### src/rtl/sum_acc_pkg.sv
// ----------------------------------------------------------------------------
// sum_acc_pkg
//   Shared definitions for the sum accumulator slice: FSM state encoding,
//   default widths and helpers for the signed saturation limits.
//   No ports (package).
// ----------------------------------------------------------------------------
package sum_acc_pkg;

    typedef enum logic [1:0] {
        IDLE  = 2'd0,
        ACCUM = 2'd1,
        DONE  = 2'd2
    } state_t;

    localparam int DEF_IN_W        = 6;
    localparam int DEF_ACC_W       = 10;
    localparam int DEF_NUM_SAMPLES = 8;

    // Largest positive value of a w-bit signed word: +2^(w-1)-1.
    function automatic longint sat_max(input int w);
        return (longint'(1) <<< (w - 1)) - longint'(1);
    endfunction

    // Most negative value of a w-bit signed word: -2^(w-1).
    function automatic longint sat_min(input int w);
        return -(longint'(1) <<< (w - 1));
    endfunction

endpackage

### src/rtl/sum_accumulator_if.sv
// ----------------------------------------------------------------------------
// sum_acc_if
//   Handshake bundle around the accumulator: sample input stream
//   (in_valid/in_ready/in_sum) and result output stream
//   (out_valid/out_ready/out_acc/out_ovf).
//   slave  : the accumulator side (consumes samples, produces results)
//   master : the producer/consumer side connected to it
// ----------------------------------------------------------------------------
interface sum_acc_if
    import sum_acc_pkg::*;
#(
    parameter int IN_W  = DEF_IN_W,
    parameter int ACC_W = DEF_ACC_W
);
    logic                    in_valid;
    logic                    in_ready;
    logic signed [IN_W-1:0]  in_sum;
    logic                    out_valid;
    logic                    out_ready;
    logic signed [ACC_W-1:0] out_acc;
    logic                    out_ovf;

    modport slave (
        input  in_valid, in_sum, out_ready,
        output in_ready, out_valid, out_acc, out_ovf
    );

    modport master (
        output in_valid, in_sum, out_ready,
        input  in_ready, out_valid, out_acc, out_ovf
    );
endinterface

### src/rtl/sum_accumulator_acc_sat_add.sv
// ----------------------------------------------------------------------------
// acc_sat_add
//   Combinational accumulate step: sign-extends the incoming sum to the
//   accumulator width, adds it and flags signed overflow.
//   Build option: ACC_SATURATE_EN defined -> the result clamps to the signed
//   limits on overflow; undefined -> two's-complement wrap-around.
// Ports
//   acc      in   ACC_W  current accumulator value (signed)
//   in_sum   in   IN_W   incoming sample (signed)
//   acc_next out  ACC_W  updated accumulator value
//   ovf      out  1      signed overflow in this addition
// ----------------------------------------------------------------------------
module acc_sat_add
    import sum_acc_pkg::*;
#(
    parameter int IN_W  = DEF_IN_W,
    parameter int ACC_W = DEF_ACC_W
)
(
    input  logic signed [ACC_W-1:0] acc,
    input  logic signed [IN_W-1:0]  in_sum,
    output logic signed [ACC_W-1:0] acc_next,
    output logic                    ovf
);

    // Sized cast of a signed operand sign-extends.
    function automatic logic signed [ACC_W-1:0] sext(input logic signed [IN_W-1:0] v);
        return ACC_W'(v);
    endfunction

`ifdef ACC_SATURATE_EN
    localparam logic signed [ACC_W-1:0] SAT_MAX = ACC_W'(sat_max(ACC_W));
    localparam logic signed [ACC_W-1:0] SAT_MIN = ACC_W'(sat_min(ACC_W));

    // On overflow the wrapped sign is the opposite of the true sign, so a
    // negative-looking raw result means the true value went past +max.
    function automatic logic signed [ACC_W-1:0] saturate(
        input logic signed [ACC_W-1:0] raw,
        input logic                    o
    );
        if (!o)
            return raw;
        return raw[ACC_W-1] ? SAT_MAX : SAT_MIN;
    endfunction
`endif

    logic signed [ACC_W-1:0] ext;
    logic signed [ACC_W-1:0] raw;

    always_comb begin
        ext = sext(in_sum);
        raw = acc + ext;
        ovf = (acc[ACC_W-1] == ext[ACC_W-1]) && (raw[ACC_W-1] != acc[ACC_W-1]);
`ifdef ACC_SATURATE_EN
        acc_next = saturate(raw, ovf);
`else
        acc_next = raw;
`endif
    end

endmodule

### src/rtl/sum_accumulator.sv
// ----------------------------------------------------------------------------
// sum_accumulator
//   Accumulates NUM_SAMPLES signed sums from the adder stage into a wider
//   signed register and presents the total as one result word with a sticky
//   overflow flag.
//   Build option: ACC_SATURATE_EN (saturating accumulation, see acc_sat_add).
// Ports
//   clk    in   1   clock, rising edge
//   rst    in   1   synchronous active-high reset
//   clear  in   1   synchronous abort/restart (below rst, above all else)
//   busy   out  1   accumulation in progress or result pending
//   bus    slave    in_valid/in_ready/in_sum, out_valid/out_ready/out_acc/out_ovf
// ----------------------------------------------------------------------------
module sum_accumulator
    import sum_acc_pkg::*;
#(
    parameter int IN_W        = DEF_IN_W,
    parameter int ACC_W       = DEF_ACC_W,
    parameter int NUM_SAMPLES = DEF_NUM_SAMPLES
)
(
    input  logic    clk,
    input  logic    rst,
    input  logic    clear,
    output logic    busy,
    sum_acc_if.slave bus
);

    localparam int               CNT_W    = $clog2(NUM_SAMPLES + 1);
    localparam logic [CNT_W-1:0] LAST_CNT = CNT_W'(NUM_SAMPLES - 1);

    state_t                  state;
    state_t                  state_next;
    logic signed [ACC_W-1:0] acc;
    logic        [CNT_W-1:0] cnt;
    logic                    ovf_sticky;
    logic signed [ACC_W-1:0] res_acc;
    logic                    res_ovf;

    logic                    xfer;
    logic                    last;
    logic signed [ACC_W-1:0] acc_next;
    logic                    ovf_this;

    acc_sat_add #(
        .IN_W  (IN_W),
        .ACC_W (ACC_W)
    ) u_add (
        .acc      (acc),
        .in_sum   (bus.in_sum),
        .acc_next (acc_next),
        .ovf      (ovf_this)
    );

    // in_ready depends on state alone, so the transfer term has no path
    // back through the handshake outputs.
    always_comb begin
        xfer = bus.in_valid && (state != DONE);
        last = (cnt == LAST_CNT);
    end

    always_comb begin
        state_next    = state;
        bus.in_ready  = 1'b1;
        bus.out_valid = 1'b0;
        busy          = 1'b0;
        unique case (state)
            IDLE: begin
                // With NUM_SAMPLES==1 the first sample is also the last.
                if (xfer)
                    state_next = last ? DONE : ACCUM;
            end
            ACCUM: begin
                busy = 1'b1;
                if (xfer && last)
                    state_next = DONE;
            end
            DONE: begin
                busy          = 1'b1;
                bus.in_ready  = 1'b0;
                bus.out_valid = 1'b1;
                if (bus.out_ready)
                    state_next = IDLE;
            end
            default: state_next = IDLE;
        endcase
    end

    // Accumulate stage -> result register boundary
    always_ff @(posedge clk) begin
        if (rst || clear) begin
            state      <= IDLE;
            acc        <= '0;
            cnt        <= '0;
            ovf_sticky <= 1'b0;
            res_ovf    <= 1'b0;
            // clear drops a pending result but leaves the last word visible.
            if (rst)
                res_acc <= '0;
        end else begin
            state <= state_next;
            if (xfer) begin
                if (last) begin
                    res_acc    <= acc_next;
                    res_ovf    <= ovf_sticky | ovf_this;
                    acc        <= '0;
                    cnt        <= '0;
                    ovf_sticky <= 1'b0;
                end else begin
                    acc        <= acc_next;
                    cnt        <= cnt + CNT_W'(1);
                    ovf_sticky <= ovf_sticky | ovf_this;
                end
            end else if ((state == DONE) && bus.out_ready) begin
                res_ovf <= 1'b0;
            end
        end
    end

    assign bus.out_acc = res_acc;
    assign bus.out_ovf = res_ovf;

endmodule
### src/flat_wrapper.sv
// flat-port wrapper written by rule: the top's interface ports become plain ports
module sum_accumulator_flat import sum_acc_pkg::*;
#(
    parameter int IN_W        = DEF_IN_W,
    parameter int ACC_W       = DEF_ACC_W,
    parameter int NUM_SAMPLES = DEF_NUM_SAMPLES
)
  (clk, rst, clear, busy, bus_in_valid, bus_in_sum, bus_out_ready, bus_in_ready, bus_out_valid, bus_out_acc, bus_out_ovf);
  sum_acc_if #(.IN_W(IN_W), .ACC_W(ACC_W)) bus_i ();
  input  logic clk;
  input  logic rst;
  input  logic clear;
  output logic busy;
  input wire logic [$bits(bus_i.in_valid)-1:0] bus_in_valid;
  input wire logic [$bits(bus_i.in_sum)-1:0] bus_in_sum;
  input wire logic [$bits(bus_i.out_ready)-1:0] bus_out_ready;
  output wire logic [$bits(bus_i.in_ready)-1:0] bus_in_ready;
  output wire logic [$bits(bus_i.out_valid)-1:0] bus_out_valid;
  output wire logic [$bits(bus_i.out_acc)-1:0] bus_out_acc;
  output wire logic [$bits(bus_i.out_ovf)-1:0] bus_out_ovf;
  assign bus_i.in_valid = bus_in_valid;
  assign bus_i.in_sum = bus_in_sum;
  assign bus_i.out_ready = bus_out_ready;
  assign bus_in_ready = bus_i.in_ready;
  assign bus_out_valid = bus_i.out_valid;
  assign bus_out_acc = bus_i.out_acc;
  assign bus_out_ovf = bus_i.out_ovf;
  sum_accumulator #(.IN_W(IN_W), .ACC_W(ACC_W), .NUM_SAMPLES(NUM_SAMPLES)) u_core (.clk(clk), .rst(rst), .clear(clear), .busy(busy), .bus(bus_i));
endmodule
### config.mk
export PLATFORM = ihp-sg13g2
export DESIGN_NAME = sum_accumulator_flat
export DESIGN_NICKNAME = d
export VERILOG_FILES = /design/src/rtl/sum_acc_pkg.sv /design/src/rtl/sum_accumulator_if.sv /design/src/rtl/sum_accumulator_acc_sat_add.sv /design/src/rtl/sum_accumulator.sv /design/src/flat_wrapper.sv
export SDC_FILE = /design/constraint.sdc
export NUM_CORES = 1
export LEC_CHECK = 0
export ABC_AREA = 1
export BUFFER_PORTS_ARGS = -buffer_cell sg13g2_buf_2
export CORE_MARGIN = 18
export CORE_UTILIZATION = 44
export DETAILED_ROUTE_END_ITERATION = 10
export PLACE_DENSITY_LB_ADDON = 0.12
export SYNTH_ARGS = -nofsm -noshare
export SYNTH_HDL_FRONTEND = slang
export SYNTH_HIERARCHICAL = 1
export SYNTH_SLANG_ARGS = --single-unit
### constraint.sdc
create_clock -name clk -period 1.7 [get_ports clk]
set_input_delay 0.085 -clock clk [delete_from_list [all_inputs] [get_ports clk]]
set_output_delay 0.085 -clock clk [all_outputs]
set_load 0.1 [all_outputs]
# ---- Word level (Yosys, flattened, before mapping)
# Index checks and enable logic that the tools add are counted.
dict set report op_classes {
  addsub 2
  eq_ne 11
  mux 18
  bitwise_logic 1
  reduce_logical 13
}
# cell count
set ops {}
lappend ops {{$mux 10} 5}
lappend ops {{$add 10x6->10} 1}
lappend ops {{$mux 2} 4}
lappend ops {{$ne 2x2->1 const B} 4}
lappend ops {{$mux 1} 7}
lappend ops {{$pmux 2 s3} 1}
lappend ops {{$reduce_and 3->1} 2}
lappend ops {{$reduce_bool 2->1} 3}
lappend ops {{$add 4x1->4 const B} 1}
lappend ops {{$eq 4x3->1 const B} 1}
lappend ops {{$logic_and 1x1->1} 4}
lappend ops {{$mux 4} 1}
lappend ops {{$ne 2x1->1 const B} 2}
lappend ops {{$eq 2x1->1 const B} 1}
lappend ops {{$eq 2x2->1 const B} 1}
lappend ops {{$logic_not 2->1} 1}
lappend ops {{$reduce_and 2->1} 1}
lappend ops {{$reduce_or 2->1} 1}
lappend ops {{$eq 1x1->1} 1}
lappend ops {{$logic_or 1x1->1} 1}
lappend ops {{$ne 1x1->1} 1}
lappend ops {{$or 1x1->1} 1}
dict set report totals {
  ff_bits 28
  inputBits 11
  elab_cells 51
}

# ---- Logic depth before layout (Yosys ltp)
# Gate-level depths: netlist (run 1).
dict set report logic_depth {
  depth_word 6
  mapped_depth 17
}

# ---- Cells and area by module
# The synthesis (run 1) kept the hierarchy.
# module n_inst cells_per_inst area_per_inst_um2
set by_module_without_submodules {}
lappend by_module_without_submodules {sum_accumulator 1 141 2298.8}
lappend by_module_without_submodules {acc_sat_add 1 54 575.2}

# ---- Least setup slack after synthesis (run 1)
# No wires, ideal clock.
dict set report synth_path {
  path_kind {register to register}
  startpoint {register u_core.state[1]}
  endpoint {register u_core.acc[0]}
  arrival_time_ps 1297
  slack_ps 273
  stages_incl_launch_ff 8
  synth_period_minus_slack_ps 1427
  path_cell_list {dfrbpq_1 nand2_2 inv_2 nor2_2 inv_1 buf_2 o21ai_1 nor3_1}
}
dict set report synth_between {
  elab_chain_len 2
}
# element line
set synth_rtl {}
lappend synth_rtl {{from (decl)} sum_accumulator.sv:32} ;# state_t state;
lappend synth_rtl {{from (signal assigned)} sum_accumulator.sv:101} ;# state <= state_next;
lappend synth_rtl {{$ne 2x2->1} sum_accumulator.sv:58} ;# xfer = bus.in_valid && (state != DONE);
lappend synth_rtl {{$logic_and 1x1->1} sum_accumulator.sv:58}
lappend synth_rtl {{to (signal assigned)} sum_accumulator.sv:110} ;# acc <= acc_next;
lappend synth_rtl {{to (decl)} sum_accumulator.sv:34} ;# logic signed [ACC_W-1:0] acc;
# Every way passes these cells.
# A chain may end at the register's enable or synchronous reset.

# ---- Worst setup path after layout (run 1)
dict set report layout_path {
  startpoint {register u_core.acc[0]}
  endpoint {register u_core.res_ovf (netlist: u_core/bus.out_ovf)}
}
dict set report layout_between {
  elab_chain_len 6
}
# element line
set layout_rtl {}
lappend layout_rtl {{$add 10x6->10} sum_accumulator_acc_sat_add.sv:52} ;# raw = acc + ext;
lappend layout_rtl {{$ne 1x1->1} sum_accumulator_acc_sat_add.sv:53} ;# ovf = (acc[ACC_W-1] == ext[ACC_W-1]) && (raw[ACC_W-1] != acc[ACC_W-1]);
lappend layout_rtl {{$logic_and 1x1->1} sum_accumulator_acc_sat_add.sv:53}
lappend layout_rtl {{named net u_core.ovf_this} sum_accumulator.sv:43} ;# logic ovf_this;
lappend layout_rtl {{$or 1x1->1} sum_accumulator.sv:105} ;# res_ovf <= ovf_sticky | ovf_this;
lappend layout_rtl {{$mux 1} sum_accumulator.sv:103} ;# if (last) begin
lappend layout_rtl {{$mux 1} sum_accumulator.sv:102} ;# if (xfer) begin
lappend layout_rtl {{to (signal assigned)} sum_accumulator.sv:105}
lappend layout_rtl {{to (decl)} sum_accumulator.sv:38} ;# logic res_ovf;
# The timed path passes the listed nets, and every way through them passes these cells. The select of a mux whose other input is x is not followed.

==> impl_metrics.csv, run 1 <==
group,metric,value,unit
route,vias,1317,
sta,fin_worst_skew,0.00478,ns
min_path,hp-class,"input pin to register",
route,wl_metal3,2130,um
power,power.density,378,nW/um^2
global_route,grt_max_degree,9,
worst_setup_path,cp_slowest_cell,"dfrbpq_2",
min_path,hp-start,"bus_in_valid",
sta,maxSlewHeadroom,91.3,%
synth,ys_ff_latch,28,
clock_network,cts.clk_slew.worst_paths,0.05,ns
sta,period_needed,1.47,ns
route,wl_metal2,2240,um
worst_setup_path,end_kind,"register",
clock_network,clock_path_buffers,2,
synth,avgSynthCellArea,14.7,sq um
min_path,holdPathStages,3,
route,drtAntennaViolNets,0,
worst_setup_path,cpPeakStageDelay,0.21,ns
global_route,grt_pass1_vias,1393,
worst_setup_path,crit_chain,"nand2_2 > o21ai_1 > nand2_1 > nand2_2 > nand2_2 > nand2_2 > nand2_2 > nand2_2 > nand3_1 > nand2_2 > nand3_1 > nand3_1 > nand2_1 > o21ai_1 > nand2_1 > nor2b_1",
synth,synth_area_leader_cell,"dfrbpq_1",
global_route,globalRouteTotalUtil,4.90,%
sta,drv_fanout,0,
die,rows,21,
clock_network,cts_setup_buffers,0,
route,drtPass1Iterations,4,
die,die_h,117,um
synth,yosysWarnings,5,
route,wl_per_cell,17.4,um
clock_network,cts_tree,"built",
global_route,antenna_found_initial,0,
placement,numPortBuffers,24,
route,drt-initial-drc-count,58,
die,core-area,6360,sq um
synth,syn_area,2870,sq um
worst_setup_path,cpMostUsedCell,"nand2_2",
die,io_pins,25,
min_path,hold_end,"u_core/state[1]$_SDFFE_PP0P_",
clock_network,clock_latency,0.20,ns
route,routed_via_density,5.16,
die,start_util,45.2,%
route,dr_wl_metal4,76,um
sta,final-hold-violation-count,0,
sta,setup_viol,0,
die,die_area,13600,sq um
synth,postSynthCellCount,195,
sta,fin_tns_setup,0,ns
die,die_x,117,um
cells_and_area,diodes,0,
worst_setup_path,r2r-start,"u_core/acc[0]$_SDFFE_PP0P_",
sta,worst_pin_slew,0.219,ns
worst_setup_path,path_max_fanout,3,
synth,synthTopCellsByArea,"dfrbpq_1, nand2_1, xor2_1",
clock_network,numCtsBuffers,5,
clock_network,cts-root-buf,"buf_4",
worst_setup_path,crit_type,"register to register",
clock_network,cts-hold-fix-buffers,0,
power,irDropWorstVdd,4.04,mV
global_route,overflow,0,
worst_setup_path,r2r-end,"u_core/bus.out_ovf$_SDFFE_PP0P_",
worst_setup_path,startpoint_type,"register",
worst_setup_path,rrSetupSlack,0.23,ns
cells_and_area,drive_above_1_share,18.0,%
worst_setup_path,worst_ep_arrival_time,1.57,ns
sta,drv_slew,0,
power,p_leak,197,nW
worst_setup_path,rr_worst_depth,16,
synth,ys_seq_area_share,47.7,%
worst_setup_path,required,1.79,ns
cells_and_area,fin_nets,268,
global_route,grt_pass1_wl,7540,um
sta,layout_worst_path_cycle_share,86.6,%
clock_network,cts_resized,0,
run_status,status,"completed",
placement,dp.cells,250,
synth,synth_top_cell_area_share,47.7,%
route,drt-total-wl,4450,um
sta,rsz0062_at_grt,"no",
job,drv_cap,0,
clock_network,cts.sinks,28,
cells_and_area,final_common_cell,"nand2_1",
placement,dp_hpwl,3570,um
synth,synthDistinctLibCells,20,
clock_network,h-tree-depth,2,
sta,fmax,679,MHz
die,num_tap_cells,0,
cells_and_area,syn_to_final_growth,17.2,%
placement,gp_congestion,0.486,
route,drc,0,
cells_and_area,mostFrequentLayoutCells,"nand2_1, tiehi, dfrbpq_1",
cells_and_area,finalNonFillerCells,255,
-- stage by stage --
step / power [mW] / worst slack [ns] / util (%) / hold slack, ns / area, sq um
5_1_grt: 1.32 / 0.0120 / 53.0 / 0.0898 / 3370
2_1_floorplan: 1.01 / 0.273 / - / 0.212 / 3070
6_report: 1.27 / 0.227 / 53.0 / 0.0889 / 3370
3_3_place_gp: 1.04 / 0.247 / 51.8 / 0.282 / 3290
4_1_cts: 1.28 / 0.201 / 52.9 / 0.0863 / 3370
3_5_place_dp: 1.04 / 0.225 / 51.8 / 0.283 / 3290
-- layout make-up --
cell class | instances | area [sq um]
Fill cell | 384 | 2990
Sequential cell | 28 | 1370
Multi-Input combinational cell | 147 | 1360
Timing Repair Buffer | 34 | 290
Tie cell | 28 | 203
Clock buffer | 5 | 72.6
Inverter | 13 | 72.6
-- cell families (layout without fill, tap and decap cells) --
| logic type | Yosys count | after routing | synth area share [%] |
|---|---|---|---|
| AND/OR/NAND/NOR | 111 | 111 | 32.6 |
| buffers and inverters | 19 | 52 | 4.80 |
| XOR/XNOR | 17 | 17 | 8.59 |
| AO/OA/AOI/OAI | 19 | 19 | 6.00 |
| flip-flops | 28 | 28 | 47.7 |
| other | 1 | 28 | 0.253 |
-- metal layers --
metal / up-vias / global-route usage (%) / share of wire (%)
Metal4: 0 / 0 / 1.7
Metal1: 742 / - / -
Metal3: 22 / 8.50 / 48
Metal2: 553 / 11.4 / 50
Metal5: - / 0 / 0
-- worst max path at each step --
stage | startpoint | to | slack, ns | cells past startpoint
floorplan | u_core/state[1]$_SDFFE_PP0P_ | u_core/acc[0]$_SDFFE_PP0P_ | 0.27 | 7
global placement | u_core/acc[0]$_SDFFE_PP0P_ | u_core/bus.out_ovf$_SDFFE_PP0P_ | 0.25 | 16
detailed placement | u_core/acc[0]$_SDFFE_PP0P_ | u_core/bus.out_ovf$_SDFFE_PP0P_ | 0.22 | 16
CTS | u_core/acc[0]$_SDFFE_PP0P_ | u_core/bus.out_ovf$_SDFFE_PP0P_ | 0.20 | 16
global route | u_core/acc[0]$_SDFFE_PP0P_ | u_core/bus.out_ovf$_SDFFE_PP0P_ | 0.01 | 16
finish | u_core/acc[0]$_SDFFE_PP0P_ | u_core/bus.out_ovf$_SDFFE_PP0P_ | 0.23 | 16
-- critical path, delay by kind of cell (launching register included) --
kind / cells / cell delay (ns)
compound gates: 2 / 0.22
flops: 1 / 0.21
simple gates: 14 / 0.93
-- power breakdown --
part / internal, mW / switching, mW
clock network: 0.109 / 0.139
logic: 0.0425 / 0.0701
registers: 0.905 / 0.00768
-- cells in the mapped netlist --
| master | number |
|---|---|
| nand3b_1 | 1 |
| nor2_2 | 4 |
| xor2_1 | 16 |
| tiehi | 1 |
| buf_1 | 2 |
| buf_8 | 1 |
| nor2b_1 | 4 |
| inv_2 | 1 |
| o21ai_1 | 16 |
| nand2_1 | 39 |
| nor3_1 | 17 |
| buf_2 | 3 |
| dfrbpq_1 | 28 |
| nand3_1 | 16 |
| nand2_2 | 10 |
| xnor2_1 | 1 |
| inv_1 | 12 |
| nor3_2 | 1 |
| a21oi_1 | 3 |
| nor2_1 | 19 |
-- registers in the layout, summed over array words and instances (netlist names) --
name	flops
u_core/ovf_sticky	1
u_core/acc	10
u_core/bus.out_ovf	1
u_core/bus.out_acc	10
u_core/state	2
u_core/cnt	4
Note: power is estimated with default switching activity, not from simulation.
==> run 2, diff against run 1 <==
--- a/config.mk
+++ b/config.mk
@@ -5,7 +5,6 @@
 export SDC_FILE = /design/constraint.sdc
 export NUM_CORES = 1
 export LEC_CHECK = 0
-export ABC_AREA = 1
 export BUFFER_PORTS_ARGS = -buffer_cell sg13g2_buf_2
 export CORE_MARGIN = 18
 export CORE_UTILIZATION = 44
==> impl_metrics.csv, run 2 <==
group,metric,value,unit
power,p_leak,224,nW
clock_network,cts-hold-fix-buffers,0,
route,dr_wl_metal4,21,um
cells_and_area,nFillCells,454,
route,drtPass1Iterations,4,
worst_setup_path,critical_path_buf_inv_count,1,
synth,synth_mux_area_share,2.24,%
die,die_h,122,um
worst_setup_path,worst_ep_arrival_time,1.52,ns
worst_setup_path,crit_type,"register to register",
global_route,globalRouteTotalUtil,5.26,%
synth,yosysWarnings,5,
route,drt-total-wl,5340,um
global_route,antenna_found_initial,0,
sta,setup_viol,0,
min_path,hold_end,"u_core/bus.out_acc[2]$_SDFFCE_PP0P_",
route,wl_per_cell,19.9,um
route,routed_via_density,5.49,
die,core-area,7110,sq um
cells_and_area,fin_nets,281,
synth,avgSynthCellArea,15.4,sq um
sta,layout_worst_path_cycle_share,85.8,%
power,irDropWorstVdd,3.60,mV
die,die_area,14900,sq um
die,num_tap_cells,0,
synth,synth_comb_area_leader,"simple AND/OR/NAND/NOR gates",
sta,fin_tns_setup,0,ns
synth,syn_area,3240,sq um
worst_setup_path,critical-path-top-delay-family,"compound AO/OA/AOI/OAI gates",
sta,drv_slew,0,
die,start_util,45.7,%
clock_network,cts-root-buf,"buf_4",
min_path,holdPathStages,2,
worst_setup_path,required,1.76,ns
sta,fmax,686,MHz
synth,yosys.area_share.xor_xnor,8.05,%
synth,synthSimpleGateAreaFrac,27.7,%
job,drv_cap,0,
clock_network,numCtsBuffers,5,
worst_setup_path,path_max_fanout,6,
min_path,hp-start,"rst",
min_path,hp-class,"input pin to register",
worst_setup_path,end_kind,"register",
sta,maxSlewHeadroom,86.9,%
cells_and_area,syn_to_final_growth,12.5,%
global_route,overflow,0,
clock_network,clock_path_buffers,2,
sta,hold_slack,0.0295,ns
sta,drv_fanout,0,
synth,synth.most_common_cell,"nand2_1",
synth,synth-compound-area-share,12.6,%
route,wl_metal2,3130,um
synth,postSynthCellCount,210,
worst_setup_path,cpPeakStageDelay,0.22,ns
route,drt-initial-drc-count,60,
route,wl_metal3,2190,um
clock_network,cts_tree,"built",
worst_setup_path,cp_slowest_cell,"dfrbpq_1",
global_route,grt_pass1_wl,8760,um
placement,dp_hpwl,4360,um
synth,ys_seq_area_share,42.3,%
clock_network,cts_setup_buffers,0,
die,rows,22,
cells_and_area,mostFrequentLayoutCells,"nand2_1, dfrbpq_1, tiehi",
placement,gp_congestion,0.483,
route,drc,0,
cells_and_area,diodes,0,
sta,rsz0062_at_grt,"no",
route,drtAntennaViolNets,0,
synth,synthDistinctLibCells,33,
worst_setup_path,crit_chain,"buf_1 > o21ai_1 > o21ai_1 > a221oi_1 > nand2b_1 > mux2_1 > xnor2_1 > nand2_1 > o21ai_1",
cells_and_area,final_common_cell,"nand2_1",
die,io_pins,25,
sta,fin_worst_skew,0.00568,ns
synth,ys_ff_latch,28,
synth,synth_top_cell_area_share,42.3,%
synth,synth_ff_type,"dfrbpq_1",
clock_network,cts.sinks,28,
placement,numPortBuffers,24,
sta,final-hold-violation-count,0,
global_route,grt_pass1_vias,1491,
synth,synthTopCellsByArea,"dfrbpq_1, nand2_1, xnor2_1",
worst_setup_path,rr_worst_depth,9,
route,vias,1470,
synth,synth_area_leader_cell,"dfrbpq_1",
power,power.density,349,nW/um^2
clock_network,clock_latency,0.19,ns
sta,period_needed,1.46,ns
worst_setup_path,r2r-start,"u_core/acc[3]$_SDFFE_PP0P_",
synth,ys_top_cells_by_count,"nand2_1, dfrbpq_1, o21ai_1, nand3_1, nor2_1",
clock_network,h-tree-depth,2,
worst_setup_path,r2r-end,"u_core/acc[7]$_SDFFE_PP0P_",
worst_setup_path,rrSetupSlack,0.24,ns
sta,worst_pin_slew,0.327,ns
worst_setup_path,cpMostUsedCell,"o21ai_1",
die,die_x,122,um
global_route,grt_max_degree,9,
run_status,status,"completed",
cells_and_area,drive_above_1_share,13.4,%
clock_network,cts.clk_slew.worst_paths,0.05,ns
worst_setup_path,startpoint_type,"register",
-- run 2: cell families (layout without fill, tap and decap cells) --
| kind of cell | count (synthesis) | count (layout) |
|---|---|---|
| and+or+nand+nor | 102 | 102 |
| other | 1 | 28 |
| AOI/OAI and AO/OA | 41 | 41 |
| DFF | 28 | 28 |
| xor gates and xnor gates | 18 | 18 |
| muxes | 4 | 4 |
| buffers and inverters | 16 | 47 |
-- run 2: area by class of cell --
class / count / area [sq um] / area share (%)
multi-input cells: 165 / 1650 / 45.3
flip-flops and latches: 28 / 1370 / 37.6
repair buffers: 39 / 327 / 8.95
tie cells: 28 / 203 / 5.57
clock buffers: 5 / 72.6 / 1.99
inverters: 3 / 21.8 / 0.597
-- run 2: per-stage QoR --
step	total power [mW]	utilization [%]	area [sq um]	worst slack, ns	std cells
2_1_floorplan	1.02	-	3440	0.362	237
3_3_place_gp	1.05	50.2	3570	0.216	263
3_5_place_dp	1.05	50.2	3570	0.182	263
4_1_cts	1.28	51.2	3640	0.157	268
5_1_grt	1.32	51.4	3650	0.105	268
6_report	1.27	51.4	3650	0.242	268
-- run 2: worst register-to-register path: cells and delay by family (launching register included) --
kind	cells	stage delay (ns)
AOI/OAI and AO/OA	4	0.49
xor gates and xnor gates	1	0.11
buffers and inverters	1	0.13
DFF	1	0.22
muxes	1	0.18
and+or+nand+nor	2	0.20
-- run 2: power by group --
| part | internal, mW | total [mW] | switching (mW) |
|---|---|---|---|
| clock | 0.109 | 0.238 | 0.129 |
| combinational | 0.0482 | 0.123 | 0.0750 |
| sequential | 0.902 | 0.912 | 0.00961 |
| total | 1.06 | 1.27 | 0.214 |
-- run 2: metal layers --
metal   part of all wire (%)  GRT usage [%]  vias to the layer above
Metal1                     -              -                      834
Metal2                    59           13.6                      625
Metal3                    41           8.06                       11
Metal4                  0.39              0                        0
Metal5                     0              0                        -
-- run 2: how the worst max path moves through the flow --
stage	slack (ns)	startpoint	depth (start not counted)	endpoint
after floorplan	0.36	u_core/state[0]$_SDFFE_PP0P_	6	u_core/bus.out_acc[0]$_SDFFCE_PP0P_
after global placement	0.22	u_core/acc[3]$_SDFFE_PP0P_	9	u_core/acc[9]$_SDFFE_PP0P_
after detailed placement	0.18	u_core/acc[3]$_SDFFE_PP0P_	9	u_core/acc[9]$_SDFFE_PP0P_
after CTS	0.16	u_core/acc[3]$_SDFFE_PP0P_	9	u_core/acc[9]$_SDFFE_PP0P_
after global routing	0.10	u_core/acc[3]$_SDFFE_PP0P_	9	u_core/acc[9]$_SDFFE_PP0P_
final	0.24	u_core/acc[3]$_SDFFE_PP0P_	9	u_core/acc[7]$_SDFFE_PP0P_
-- run 2: timing repair --
action	CTS	global route
hold endpoints to repair	0	0
setup endpoints to repair	0	3
gates resized for setup	0	1
==> run 3, diff against run 2 <==
--- a/config.mk
+++ b/config.mk
@@ -12,5 +12,4 @@
 export PLACE_DENSITY_LB_ADDON = 0.12
 export SYNTH_ARGS = -nofsm -noshare
 export SYNTH_HDL_FRONTEND = slang
-export SYNTH_HIERARCHICAL = 1
 export SYNTH_SLANG_ARGS = --single-unit
==> impl_metrics.csv, run 3 <==
group,metric,value,unit
placement,dp_hpwl,6360,um
synth,ys_top_cells_by_count,"nor2_1, nand2_1, o21ai_1, dfrbpq_1, nand3_1",
global_route,antenna_found_initial,0,
synth,ys_ff_latch,28,
worst_setup_path,required,1.77,ns
global_route,grt_pass1_wl,13000,um
sta,rsz0062_at_grt,"no",
worst_setup_path,rrSetupSlack,0.20,ns
worst_setup_path,r2r-start,"u_core.acc[1]$_SDFFE_PP0P_",
route,drtAntennaViolNets,0,
clock_network,cts_tree,"built",
synth,synth_area_leader_cell,"dfrbpq_1",
worst_setup_path,endpoint,"u_core.acc[7]$_SDFFE_PP0P_",
power,power.density,304,nW/um^2
power,p_leak,265,nW
worst_setup_path,startpoint_type,"register",
worst_setup_path,path_max_fanout,7,
worst_setup_path,worst_ep_arrival_time,1.58,ns
die,io_pins,25,
clock_network,cts.clk_slew.worst_paths,0.05,ns
cells_and_area,fin_nets,367,
worst_setup_path,startpoint,"u_core.acc[1]$_SDFFE_PP0P_",
clock_network,h-tree-depth,2,
power,irDropWorstVdd,2.44,mV
cells_and_area,drive_above_1_share,10.2,%
sta,worst_pin_slew,0.308,ns
route,wl_per_cell,22.7,um
global_route,overflow,0,
synth,ys_seq_area_share,35.2,%
cells_and_area,final_common_cell,"nor2_1",
min_path,holdPathStages,3,
worst_setup_path,rr_worst_depth,7,
synth,synthTopCellsByArea,"dfrbpq_1, nor2_1, o21ai_1",
sta,drv_slew,0,
min_path,hp-class,"input pin to register",
sta,maxSlewHeadroom,87.7,%
synth,synthDistinctLibCells,33,
clock_network,clock_latency,0.20,ns
run_status,status,"completed",
clock_network,cts-hold-fix-buffers,0,
worst_setup_path,r2r-end,"u_core.acc[7]$_SDFFE_PP0P_",
synth,synth_top_cell_area_share,35.2,%
worst_setup_path,end_kind,"register",
die,rows,24,
die,num_tap_cells,0,
synth,synth_ff_type,"dfrbpq_1",
synth,yosysWarnings,1,
route,vias,2150,
sta,drv_fanout,0,
cells_and_area,diodes,0,
die,die_x,130,um
sta,layout_worst_path_cycle_share,88.5,%
global_route,grt_max_degree,9,
sta,final-hold-violation-count,0,
sta,period_needed,1.50,ns
clock_network,clock_path_buffers,2,
route,drc,0,
synth,synth.most_common_cell,"nor2_1",
synth,avgSynthCellArea,13.3,sq um
clock_network,cts.sinks,28,
sta,setup_viol,0,
placement,gp_congestion,0.474,
clock_network,cts_resized,0,
job,drv_cap,0,
cells_and_area,mostFrequentLayoutCells,"nor2_1, nand2_1, o21ai_1",
die,start_util,45.9,%
die,core-area,8490,sq um
sta,fin_tns_setup,0,ns
clock_network,cts_setup_buffers,0,
global_route,grt_pass1_vias,2105,
clock_network,cts-root-buf,"buf_4",
sta,fin_worst_skew,0.00470,ns
cells_and_area,nFillCells,540,
die,die_h,130,um
route,drt-initial-drc-count,157,
cells_and_area,regArea,1370,sq um
synth,syn_area,3900,sq um
sta,hold_slack,0.103,ns
worst_setup_path,crit_type,"register to register",
placement,numPortBuffers,24,
die,die_area,16900,sq um
clock_network,numCtsBuffers,5,
sta,fmax,665,MHz
route,drt-total-wl,8050,um
synth,postSynthCellCount,294,
cells_and_area,multiInputGateArea,2300,sq um
route,routed_via_density,6.07,
global_route,globalRouteTotalUtil,6.67,%
route,drtPass1Iterations,5,
cells_and_area,syn_to_final_growth,12.4,%
-- run 3: cell types whose count changed in the layout (fill, tap and decap cells not counted), moves of 6 or more --
cell | before | now
a21o_1 | 1 | 8
a22oi_1 | 3 | 9
inv_1 | 2 | 9
nand2_1 | 36 | 29
nand4_1 | 1 | 9
nor2_1 | 15 | 40
nor3_1 | 5 | 18
o21ai_1 | 18 | 29
-- run 3: metrics by stage --
stage / power [mW] / cell area (sq um) / setup slack [ns] / std cells / util (%)
final: 1.33 / 4380 / 0.196 / 354 / 51.6
after global routing: 1.39 / 4380 / 0.0470 / 354 / 51.6
after CTS: 1.34 / 4380 / 0.193 / 354 / 51.6
after detailed placement: 1.09 / 4310 / 0.208 / 349 / 50.7
after global placement: 1.09 / 4310 / 0.278 / 349 / 50.7
after floorplan: 1.05 / 4090 / 0.00789 / 321 / -
-- run 3: cell type report --
cell class / count / share of cell area (%)
Multi-Input combinational cell: 239 / 52.6
Clock buffer: 5 / 1.66
Tie cell: 28 / 4.64
Sequential cell: 28 / 31.3
Timing Repair Buffer: 44 / 8.45
Inverter: 10 / 1.28
-- run 3: how the worst min path moves through the flow --
stage	from	endpoint	slack [ns]
3_3_place_gp	u_core.cnt[3]$_SDFFE_PP0P_	u_core.cnt[3]$_SDFFE_PP0P_	0.26
2_1_floorplan	bus_in_valid	u_core.state[0]$_SDFFE_PP0P_	0.22
4_1_cts	bus_out_ready	u_core.state[1]$_SDFFE_PP0P_	0.09
5_1_grt	bus_out_ready	u_core.state[1]$_SDFFE_PP0P_	0.08
6_report	bus_in_valid	u_core.state[0]$_SDFFE_PP0P_	0.10
3_5_place_dp	u_core.cnt[3]$_SDFFE_PP0P_	u_core.cnt[3]$_SDFFE_PP0P_	0.26
-- run 3: logic make-up (layout without fill, tap and decap cells) --
family / count (synthesis) / count (layout) / share of synthesized area, %
compound gates: 65 / 65 / 17.1
xor+xnor: 12 / 12 / 4.47
buf+inv: 26 / 59 / 5.45
flops: 28 / 28 / 35.2
mux: 4 / 4 / 1.86
other cells: 1 / 28 / 0.186
simple gates: 158 / 158 / 35.7
-- run 3: worst max-delay path: stages (launching register included) --
cell	delay [ns]
dfrbpq_1	0.25
a22oi_1	0.14
o21ai_1	0.17
a221oi_1	0.19
buf_1	0.16
o21ai_1	0.19
mux2_1	0.20
o21ai_1	0.08
-- run 3: per-layer routing --
layer / vias up / part of all wire [%] / track usage, % / wire length, um
Metal5: - / 0 / 0 / 0
Metal4: 0 / 3.5 / 0 / 282
Metal3: 52 / 47 / 10.8 / 3770
Metal2: 955 / 50 / 16.6 / 4000
Metal1: 1143 / - / - / -
-- run 3: where the power goes --
part | internal [mW] | switching, mW | total (mW)
Clock | 0.109 | 0.141 | 0.250
Sequential | 0.905 | 0.0123 | 0.917
Combinational | 0.0563 | 0.108 | 0.164
